--- config.mk ---
export PLATFORM = ihp-sg13g2
export DESIGN_NAME = shift_sequencer
export DESIGN_NICKNAME = d
export VERILOG_FILES = /design/src/rtl/shift_sequencer_pkg.sv /design/src/rtl/shifter.sv /design/src/rtl/shift_sequencer.sv
export SDC_FILE = /design/constraint.sdc
export NUM_CORES = 1
export LEC_CHECK = 0
export BUFFER_PORTS_ARGS = -buffer_cell sg13g2_buf_2
export CAP_MARGIN = 20
export CORE_MARGIN = 17
export CORE_UTILIZATION = 30
export DETAILED_ROUTE_END_ITERATION = 12
export GPL_ROUTABILITY_DRIVEN = 0
export GPL_TIMING_DRIVEN = 0
export PLACE_DENSITY = 0.6
export SYNTH_ARGS = -nofsm -noshare
export SYNTH_HDL_FRONTEND = slang
export SYNTH_HIERARCHICAL = 1
export SYNTH_SLANG_ARGS = --single-unit
--- constraint.sdc ---
create_clock -name clk -period 1.3 [get_ports clk]
set_input_delay 0.13 -clock clk [delete_from_list [all_inputs] [get_ports clk]]
set_output_delay 0.13 -clock clk [all_outputs]
set_load 0.01 [all_outputs]
--- src/rtl/shift_sequencer_pkg.sv ---
// Shared widths, state encoding and select helper for the multi-pass rotate sequencer.
package shift_sequencer_pkg;

  localparam int unsigned DATA_W = 8;
  localparam int unsigned AMT_W  = 3;
  localparam int unsigned PASS_W = 2;

  typedef enum logic [1:0] {
    S_IDLE = 2'd0,
    S_RUN  = 2'd1,
    S_DONE = 2'd2
  } state_e;

  // One-hot of the highest set bit; zero input gives zero.
  function automatic logic [AMT_W-1:0] msb_onehot(input logic [AMT_W-1:0] v);
    logic [AMT_W-1:0] r;
    r = '0;
    for (int i = 0; i < int'(AMT_W); i++) begin
      if (v[i]) r = AMT_W'(1) << i;
    end
    return r;
  endfunction

endpackage

--- src/rtl/shifter.sv ---
// Single-pass 8-bit rotator: rotates by the weight of the highest set bit of shift.
module shifter
  import shift_sequencer_pkg::*;
(
  input  logic [DATA_W-1:0] in,
  input  logic              direction,
  input  logic [AMT_W-1:0]  shift,
  output logic [DATA_W-1:0] out
);

  logic [AMT_W-1:0]    n;
  logic [2*DATA_W-1:0] dbl;

  always_comb begin
    n = '0;
    if (shift[2])      n = AMT_W'(4);
    else if (shift[1]) n = AMT_W'(2);
    else if (shift[0]) n = AMT_W'(1);
    dbl = {in, in};
    // direction 1 = rotate right, 0 = rotate left
    if (direction) out = DATA_W'(dbl >> n);
    else           out = DATA_W'((dbl << n) >> DATA_W);
  end

endmodule

--- src/rtl/shift_sequencer.sv ---
// Multi-pass rotate controller: one shifter pass per set amount bit, highest first,
// with valid/ready handshakes on request and result.
module shift_sequencer
  import shift_sequencer_pkg::*;
(
  input  logic              clk,
  input  logic              rst_n,
  input  logic              in_valid,
  output logic              in_ready,
  input  logic [DATA_W-1:0] in_data,
  input  logic              in_dir,
  input  logic [AMT_W-1:0]  in_amt,
  output logic              out_valid,
  input  logic              out_ready,
  output logic [DATA_W-1:0] out_data,
  output logic [PASS_W-1:0] out_passes,
  output logic              busy
);

  state_e              state_q, state_d;
  logic [DATA_W-1:0]   data_q, data_d;
  logic                dir_q, dir_d;
  logic [AMT_W-1:0]    rem_q, rem_d;
  logic [PASS_W-1:0]   passes_q, passes_d;
  logic [AMT_W-1:0]    sel_c;
  logic [DATA_W-1:0]   shift_out;

  assign sel_c = msb_onehot(rem_q);

  shifter u_shifter (
    .in        (data_q),
    .direction (dir_q),
    .shift     (sel_c),
    .out       (shift_out)
  );

  // Next-state and datapath update
  always_comb begin
    state_d  = state_q;
    data_d   = data_q;
    dir_d    = dir_q;
    rem_d    = rem_q;
    passes_d = passes_q;
    case (state_q)
      S_IDLE: begin
        if (in_valid) begin
          data_d   = in_data;
          dir_d    = in_dir;
          rem_d    = in_amt;
          passes_d = '0;
          state_d  = (in_amt != '0) ? S_RUN : S_DONE;
        end
      end
      S_RUN: begin
        data_d   = shift_out;
        rem_d    = rem_q & ~sel_c;
        passes_d = passes_q + PASS_W'(1);
        if (rem_d == '0) state_d = S_DONE;
      end
      S_DONE: begin
        if (out_ready) state_d = S_IDLE;
      end
      default: state_d = S_IDLE;
    endcase
  end

  // State, datapath and decoded handshake flags, all registered
  always_ff @(posedge clk or negedge rst_n) begin
    if (!rst_n) begin
      state_q   <= S_IDLE;
      data_q    <= '0;
      dir_q     <= 1'b0;
      rem_q     <= '0;
      passes_q  <= '0;
      in_ready  <= 1'b1;
      out_valid <= 1'b0;
      busy      <= 1'b0;
    end else begin
      state_q   <= state_d;
      data_q    <= data_d;
      dir_q     <= dir_d;
      rem_q     <= rem_d;
      passes_q  <= passes_d;
      in_ready  <= (state_d == S_IDLE);
      out_valid <= (state_d == S_DONE);
      busy      <= (state_d == S_RUN) || (state_d == S_DONE);
    end
  end

  assign out_data   = data_q;
  assign out_passes = passes_q;

endmodule
==> results.toml, run 1 <==
[critical_path]
cp_top_family = "compound AO/OA/AOI/OAI gates"
worstPathArrival_ns = 1.41
end_kind = "flip-flop"
worst-path-buf-inv = 3
worstPathRequired_ns = 1.35
worstPathCellList = "nor2b_2, buf_8, buf_16, nor2b_2, buf_1, a221oi_1, a221oi_1, a21o_1, a22oi_1, o21ai_1"
slowest_delay_ns = 0.20
cpMaxStageDelayCell = "dfrbpq_2"
start_kind = "flip-flop"
crit_type = "flip-flop to flip-flop"
path_max_fanout = 7

[synthesis]
synth.area.top_cells = "dfrbpq_1, o21ai_1, a221oi_1"
synth-xor-area-share_pct = 0
syn-num-nets = 186
synth-compound-area-share_pct = 31.0
synth_comb_area_leader = "compound AO/OA/AOI/OAI gates"
synthDistinctLibCells = 28
yosysSeqAreaShare_pct = 35.6
yosys_warnings = 4
synth_area_mm2 = 0.00248
ys_top_cells_by_count = "o21ai_1, dfrbpq_1, a22oi_1"
synth-seq-cells = 18
synth_cells = 170
synth_flop_cell = "dfrbpq_1"
avgSynthCellArea_um2 = 14.6
synth.top_cell.area_share_pct = 35.6
synth_area_leader_cell = "dfrbpq_1"
yosys.area_share.simple_pct = 19.3
synth.most_common_cell = "o21ai_1"
muxShareOfSynthArea_pct = 5.86

[drt]
via_count = 1573
vias_per_cell = 6.50
wire_per_inst_um = 27.5
drtPass1Iterations = 4
drt_iter0_markers = 135
drc = 0
drtAntennaViolNets = 0
routed_wl_um = 6660

[floorplan]
die_w_um = 125
dieArea_mm2 = 0.0156
die-height_um = 125
n_tap_cell = 0
core_area_mm2 = 0.00785
start_util_pct = 31.6
ios = 29
num_rows = 23

[global_route]
grt_pass1_vias = 1563
antenna_found_initial = 0
grt_pass1_wl_um = 10100
grt_max_degree = 9
grt_remaining_overflow = 0
track_usage_pct = 5.76

[final_layout]
multi_input_area_mm2 = 0.00142
final_net_count = 258
fillCellCount = 515
num_antenna_cells = 0
fin_util_pct = 41.6
regArea_um2 = 887
syn2layout_area_growth_pct = 31.9
finalNonFillerCells = 242
fin_area_mm2 = 0.00327
final_layout_size_suffix_gt1_share_pct = 27.7

[timing]
post-route-period-util_pct = 104
final-setup-viol-count = 7
tightest_slew_ns = 0.243
rsz0062_at_grt = "yes"
maxSlewViolCount = 0
timing.final.ws_setup_ns = -0.0562
slew_headroom_pct = 90.3
skew_ns = 0.00289
timing.fmax_ghz = 0.737
drv_fanout = 0
setup_tns_ns = -0.267
fin_crit_ns = 1.36
hold_viol = 0

[flow_run]
cap_viol_max_count = 0

[clock_network]
cts_tree = "done"
clk_latency_ns = 0.18
cts_inserted_buffers = 5
clk_pin_slew_worst_paths_ns = 0.04
clockBufferDepth = 2
root_buffer = "buf_4"
cts_num_sinks = 18
htree_levels = 2

[pwr]
vdd_drop_max_mv = 5.42
power_density_mw_per_mm2 = 1170
fin_total_pwr_uw = 3810
cellLeakagePower_uw = 0.304

[placement]
placed_cells = 219
io_buffers = 28
postPlaceCellArea_mm2 = 0.00289
hpwl_um = 4690

[outcome]
violations = "negative setup slack"
outcome = "finished, violations left"

[hold_path]
hp-class = "primary input to asynchronous set/reset pin"
[registers in the layout, indices dropped and copies added (netlist names)]
signal	cells
state_q	1
busy	1
rem_q	3
dir_q	1
in_ready	1
out_valid	1
out_passes	2
out_data	8
[power by group]
group,total [uW],internal [uW],switching [uW]
clock network,273,146,127
logic,2270,1130,1130
registers,1270,1120,157
[cell usage in the layout (no fill, tap or decap), types with 4 or more instances in the layout]
master / n
o21ai_1: 35
nor2b_1: 6
buf_1: 31
mux2_1: 8
buf_2: 34
a22oi_1: 12
buf_8: 7
nand2b_1: 8
buf_4: 8
nand2_1: 9
inv_1: 6
nor2_1: 4
a221oi_1: 11
nor2b_2: 4
a21o_1: 7
dfrbpq_1: 15
a21oi_1: 8
[path summary, 6_finish.rpt]
path	startpoint	to	slack [ns]	cells after the start
worst min-delay path	rst_n	out_data[2]	0.14	1
worst max register to register	rem_q[1]	out_data[1]	-0.06	10
worst min register to register	dir_q	dir_q	0.32	1
max in group asynchronous	rst_n	out_data[0]	0.85	2
min in group clk	in_dir	dir_q	0.14	2
worst max-delay path	rem_q[1]	out_data[1]	-0.06	10
[cell families (layout without fill, tap and decap cells)]
family                 Yosys count  count (layout)
multiplexers                     8               8
AND/OR/NAND/NOR                 52              52
AO/OA/AOI/OAI                   73              73
buffers and inverters           19              91
flip-flops                      18              18
[through the flow]
stage	hold slack (ns)	setup slack (ns)
CTS	0.126	-0.0597
global route	0.127	-0.182
floorplan	0.227	0.0299
finish	0.138	-0.0562
detailed placement	0.303	-0.428
global placement	0.304	-0.188
[layer usage]
metal,GRT usage [%],vias up,wire [um]
Metal5,0,-,0
Metal4,0.122,0,328
Metal3,9.52,65,3080
Metal2,14.0,724,3250
Metal1,-,784,-
[cell type report]
type | count | share of cell area (%)
flip-flops and latches | 18 | 27.2
inverters | 7 | 1.33
clock buffers | 5 | 2.22
repair buffers | 65 | 20.6
clock inverters | 2 | 0.333
plain buffers | 12 | 4.89
multi-input cells | 133 | 43.4
[worst reg2reg max path, delay by kind of cell (launching register included)]
kind	cells	stage delay [ns]
AO/OA/AOI/OAI	5	0.49
AND/OR/NAND/NOR	2	0.28
buffers and inverters	3	0.27
flip-flops	1	0.20
[timing repair]
item,CTS,global route
resized for setup,23,8
cloned,0,0
endpoints found under the hold margin,0,0
hold buffers,0,0
setup buffers,9,10
endpoints found under the setup margin,8,8
pin swaps,7,14
Power figures use the tool's default switching activity.
==> inputs of run 2 (changes only) <==
- clock period: 1.3 -> 1.1 ns (I/O delays scaled with it)
==> run 2 against run 1 <==
Net effect:
- utilization fell by 0.69 points
- clock skew hardly changed
- critical path depth grew 1
- the flow still finishes with violations (negative setup slack)
- non-clock buffer count shrank 1
- largest power group unchanged
- cell area fell by 1.7%
- maximum frequency decreased by 5.5%
- combinational power increased by 13%
==> results.toml, run 2 (same netlist as run 1, synthesis figures left out) <==
[timing]
drv_fanout = 0
hold_viol = 0
skew_ns = 0.00317
timing.fmax_ghz = 0.697
post-route-period-util_pct = 131
tightest_slew_ns = 0.254
fin_crit_ns = 1.44
rsz0062_at_grt = "yes"
slew_headroom_pct = 89.9
final-setup-viol-count = 8
worst_hold_slack_ns = 0.106
timing.final.ws_setup_ns = -0.336
maxSlewViolCount = 0

[hold_path]
hp-class = "primary input to asynchronous set/reset pin"

[pwr]
p_int_uw = 2770
power_density_mw_per_mm2 = 1380
fin_total_pwr_uw = 4420
clkPwrFrac_pct = 7.7
vdd_drop_max_mv = 15.1
pwr-share-seq_pct = 34.3
sw_frac_of_total_pct = 37.4
p_comb_share_pct = 58.0
cellLeakagePower_uw = 0.307
power.switching_uw = 1650

[floorplan]
n_tap_cell = 0
die_w_um = 125
dieArea_mm2 = 0.0156
die-height_um = 125
ios = 29
core_area_mm2 = 0.00785
start_util_pct = 31.6
num_rows = 23

[drt]
metal3_length_um = 2960
drtPass1Iterations = 4
drtAntennaViolNets = 0
vias_per_cell = 6.43
routed_wl_um = 6590
metal2_length_um = 3420
drt_iter0_markers = 119
wire_per_inst_um = 27.2
drc = 0
dr_wl_metal4_um = 210
via_count = 1555

[clock_network]
clk_pin_slew_worst_paths_ns = 0.04
ctsHoldBuffers = 0
clk_latency_ns = 0.19
cts_inserted_buffers = 5
cts_num_sinks = 18
cts_tree = "done"
clockBufferDepth = 2
htree_levels = 2
root_buffer = "buf_4"

[critical_path]
end_kind = "flip-flop"
start_kind = "flip-flop"
rr_worst_depth = 11
r2r_end = "out_data[5]"
rrSetupSlack_ns = -0.34
crit_type = "flip-flop to flip-flop"
worstPathArrival_ns = 1.50
r2r_start = "rem_q[0]"
worstPathRequired_ns = 1.17
path_max_fanout = 7

[final_layout]
largest_reg_flops = 8
final_net_count = 257
fillCellCount = 510
syn2layout_area_growth_pct = 29.7
fin_area_mm2 = 0.00321
final_layout_size_suffix_gt1_share_pct = 27.7
final_common_cell = "buf_2"
num_antenna_cells = 0
final_cell_mix = "buf_2, o21ai_1, buf_1"

[global_route]
antenna_found_initial = 0
grt_remaining_overflow = 0
grt_pass1_wl_um = 10200
track_usage_pct = 5.84
grt_pass1_vias = 1538
grt_max_degree = 9

[placement]
postPlaceCellArea_mm2 = 0.00290
dp_slack_ns = -0.630
io_buffers = 28
hpwl_um = 4780

[flow_run]
cap_viol_max_count = 0

[outcome]
outcome = "finished, violations left"
violations = "negative setup slack"
[run 2: cell count changes in the layout (fill, tap and decap cells not counted)]
cell and delta:
inv_4 +1, buf_16 -1, nor3_1 +1, buf_1 -2
inv_2 -1, nand2_2 -1, nor3_2 -1, buf_8 -1
nand2_1 +1, buf_2 +4
[run 2: worst max-delay path by stage]
stage	cells past startpoint	start	end
2_1_floorplan	9	rem_q[0]	out_data[5]
3_3_place_gp	8	rem_q[1]	out_data[5]
3_5_place_dp	11	rem_q[2]	out_data[5]
4_1_cts	11	rem_q[2]	out_data[7]
5_1_grt	11	rem_q[0]	out_data[7]
6_report	11	rem_q[0]	out_data[5]
[run 2: stage by stage]
| stage | utilization (%) | TNS [ns] | std cells |
|---|---|---|---|
| 2_1_floorplan | - | -0.664 | 170 |
| 3_3_place_gp | 35.0 | -1.97 | 198 |
| 3_5_place_dp | 36.9 | -4.33 | 219 |
| 4_1_cts | 40.3 | -2.03 | 235 |
| 5_1_grt | 40.9 | -2.87 | 242 |
| 6_report | 40.9 | -2.11 | 242 |
[run 2: layout make-up]
class	instances	area, um^2	share of cell area, %
multi-input combinational	133	1410	43.8
inverter	7	47.2	1.47
clock inverter	2	10.9	0.339
timing repair buffer	65	639	19.9
clock buffer	6	79.8	2.49
sequential	18	887	27.6
buffer	11	140	4.35
[run 2: what timing repair did]
item | 4_1_cts | 5_1_grt
setup endpoints to repair | 9 | 11
gates resized for setup | 21 | 6
setup buffers | 8 | 9
pin swaps | 12 | 15
[run 2: power groups by stage]
stage	sequential, uW	clock [uW]	combinational (uW)
CTS	1510	347	2480
detailed placement	1530	0	2220
finish	1520	341	2560
floorplan	1570	0	1440
global route	1550	380	2800
global placement	1650	0	1940
[run 2: per-layer routing]
metal / up-vias / GRT usage [%] / share of wire (%)
Metal5: - / 0 / 0
Metal4: 0 / 0 / 3.2
Metal2: 717 / 14.8 / 52
Metal3: 51 / 9.24 / 45
Metal1: 787 / - / -
[run 2: worst max-delay path: stages, from the launching register on]
cell and delay, ns:
dfrbpq_2 0.20, inv_4 0.03, nor3_2 0.16, buf_8 0.13
buf_16 0.07, buf_1 0.08, mux2_1 0.16, o21ai_1 0.09
a221oi_1 0.11, a21o_1 0.13, a22oi_1 0.09, o21ai_1 0.07
==> inputs of run 3 (changes only) <==
- SKIP_CTS_REPAIR_TIMING: not set -> 1
==> run 3 against run 2 <==
Net effect:
- the run still ends with negative setup slack unresolved
- global-route usage fell by 0.21 points
- cell area fell by 2.2%
- hold slack got worse by 0.00089 ns
- via count fell by 0.96%
- cell count fell by 1.7%
- utilization fell by 0.90 points
- worst setup slack got worse by 0.00092 ns
- highest routed layer is now Metal5
- largest power group unchanged
- clock power barely moved
==> results.toml, run 3 (same netlist as run 1, synthesis figures left out) <==
[drt]
drtPass1Iterations = 4
wire_per_inst_um = 26.9
vias_per_cell = 6.47
via_count = 1540
drc = 0
drtAntennaViolNets = 0
drt_iter0_markers = 125
routed_wl_um = 6410

[clock_network]
root_buffer = "buf_4"
cts_inserted_buffers = 5
clockBufferDepth = 2
htree_levels = 2
clk_latency_ns = 0.19
clk_pin_slew_worst_paths_ns = 0.04
cts_tree = "done"
cts_num_sinks = 18

[pwr]
power_density_mw_per_mm2 = 1370
fin_total_pwr_uw = 4310
vdd_drop_max_mv = 14.6
cellLeakagePower_uw = 0.310

[critical_path]
worstPathArrival_ns = 1.49
crit_type = "flip-flop to flip-flop"
path_max_fanout = 4
end_kind = "flip-flop"
rrSetupSlack_ns = -0.34
worstPathRequired_ns = 1.16
start_kind = "flip-flop"

[final_layout]
fillCellCount = 515
syn2layout_area_growth_pct = 26.8
final_net_count = 253
final_cell_mix = "buf_2, o21ai_1, buf_1"
final_common_cell = "buf_2"
final_layout_size_suffix_gt1_share_pct = 27.7
largest_reg_flops = 8
num_antenna_cells = 0

[floorplan]
core_area_mm2 = 0.00785
start_util_pct = 31.6
die-height_um = 125
dieArea_mm2 = 0.0156
die_w_um = 125
num_rows = 23
ios = 29
n_tap_cell = 0

[timing]
timing.final.ws_setup_ns = -0.336
tightest_slew_ns = 0.243
final-setup-viol-count = 8
skew_ns = 0.00455
slew_headroom_pct = 90.3
fin_crit_ns = 1.44
timing.fmax_ghz = 0.696
maxSlewViolCount = 0
worst_hold_slack_ns = 0.105
post-route-period-util_pct = 131
rsz0062_at_grt = "yes"
hold_viol = 0
drv_fanout = 0

[global_route]
grt_pass1_wl_um = 9850
grt_max_degree = 9
grt_remaining_overflow = 0
track_usage_pct = 5.63
grt_pass1_vias = 1500
antenna_found_initial = 0

[placement]
io_buffers = 28
hpwl_um = 4780

[outcome]
outcome = "finished, violations left"
violations = "negative setup slack"

[hold_path]
hp-class = "primary input to flip-flop"

[flow_run]
cap_viol_max_count = 0
run 3: worst max-delay path: stages (launching register included):
cell and delay [ns]:
dfrbpq_2 0.20, buf_8 0.08, nor3_2 0.15, buf_1 0.10, nor2b_2 0.11, and2_2 0.14
nand2_2 0.07, a221oi_1 0.17, a21o_1 0.11, a22oi_1 0.08, o21ai_1 0.10
run 3: power by group:
group          switching, uW  total, uW  internal (uW)
registers                194       1510           1320
logic                   1260       2460           1200
clock network            160        343            183
total                   1610       4310           2700
run 3: metal layers:
| metal | vias up | wire length [um] | share of wire [%] | track usage [%] |
|---|---|---|---|---|
| Metal3 | 52 | 2970 | 46 | 9.18 |
| Metal1 | 780 | - | - | - |
| Metal2 | 705 | 3150 | 49 | 13.9 |
| Metal4 | 3 | 267 | 4.2 | 0 |
| Metal5 | - | 21 | 0.33 | 0 |
run 3: worst paths after layout:
| check | depth (start not counted) | startpoint | end |
|---|---|---|---|
| hold reg to reg | 1 | dir_q | dir_q |
| max in group asynchronous | 2 | rst_n | out_valid |
| setup reg to reg | 10 | rem_q[2] | out_data[7] |
| hold / removal | 3 | in_amt[2] | rem_q[2] |
| min in group asynchronous | 1 | rst_n | out_passes[1] |
| setup / recovery | 10 | rem_q[2] | out_data[7] |
run 3: layout make-up:
cell class	count	area [um^2]	area share, %
multi-input cells	133	1410	44.8
flip-flops and latches	18	887	28.2
repair buffers	60	552	17.6
plain buffers	12	160	5.08
clock buffers	6	79.8	2.54
inverters	7	43.5	1.39
clock inverters	2	10.9	0.347
run 3: through the flow:
| step | instances | setup TNS (ns) | setup WS (ns) | instance area [um^2] | util (%) |
|---|---|---|---|---|---|
| 2_1_floorplan | 170 | -0.664 | -0.118 | 2490 | - |
| 3_3_place_gp | 198 | -1.97 | -0.315 | 2740 | 35.0 |
| 3_5_place_dp | 219 | -4.33 | -0.630 | 2900 | 36.9 |
| 4_1_cts | 227 | -4.47 | -0.647 | 2990 | 38.1 |
| 5_1_grt | 238 | -3.23 | -0.447 | 3140 | 40.0 |
| 6_report | 238 | -2.37 | -0.336 | 3140 | 40.0 |
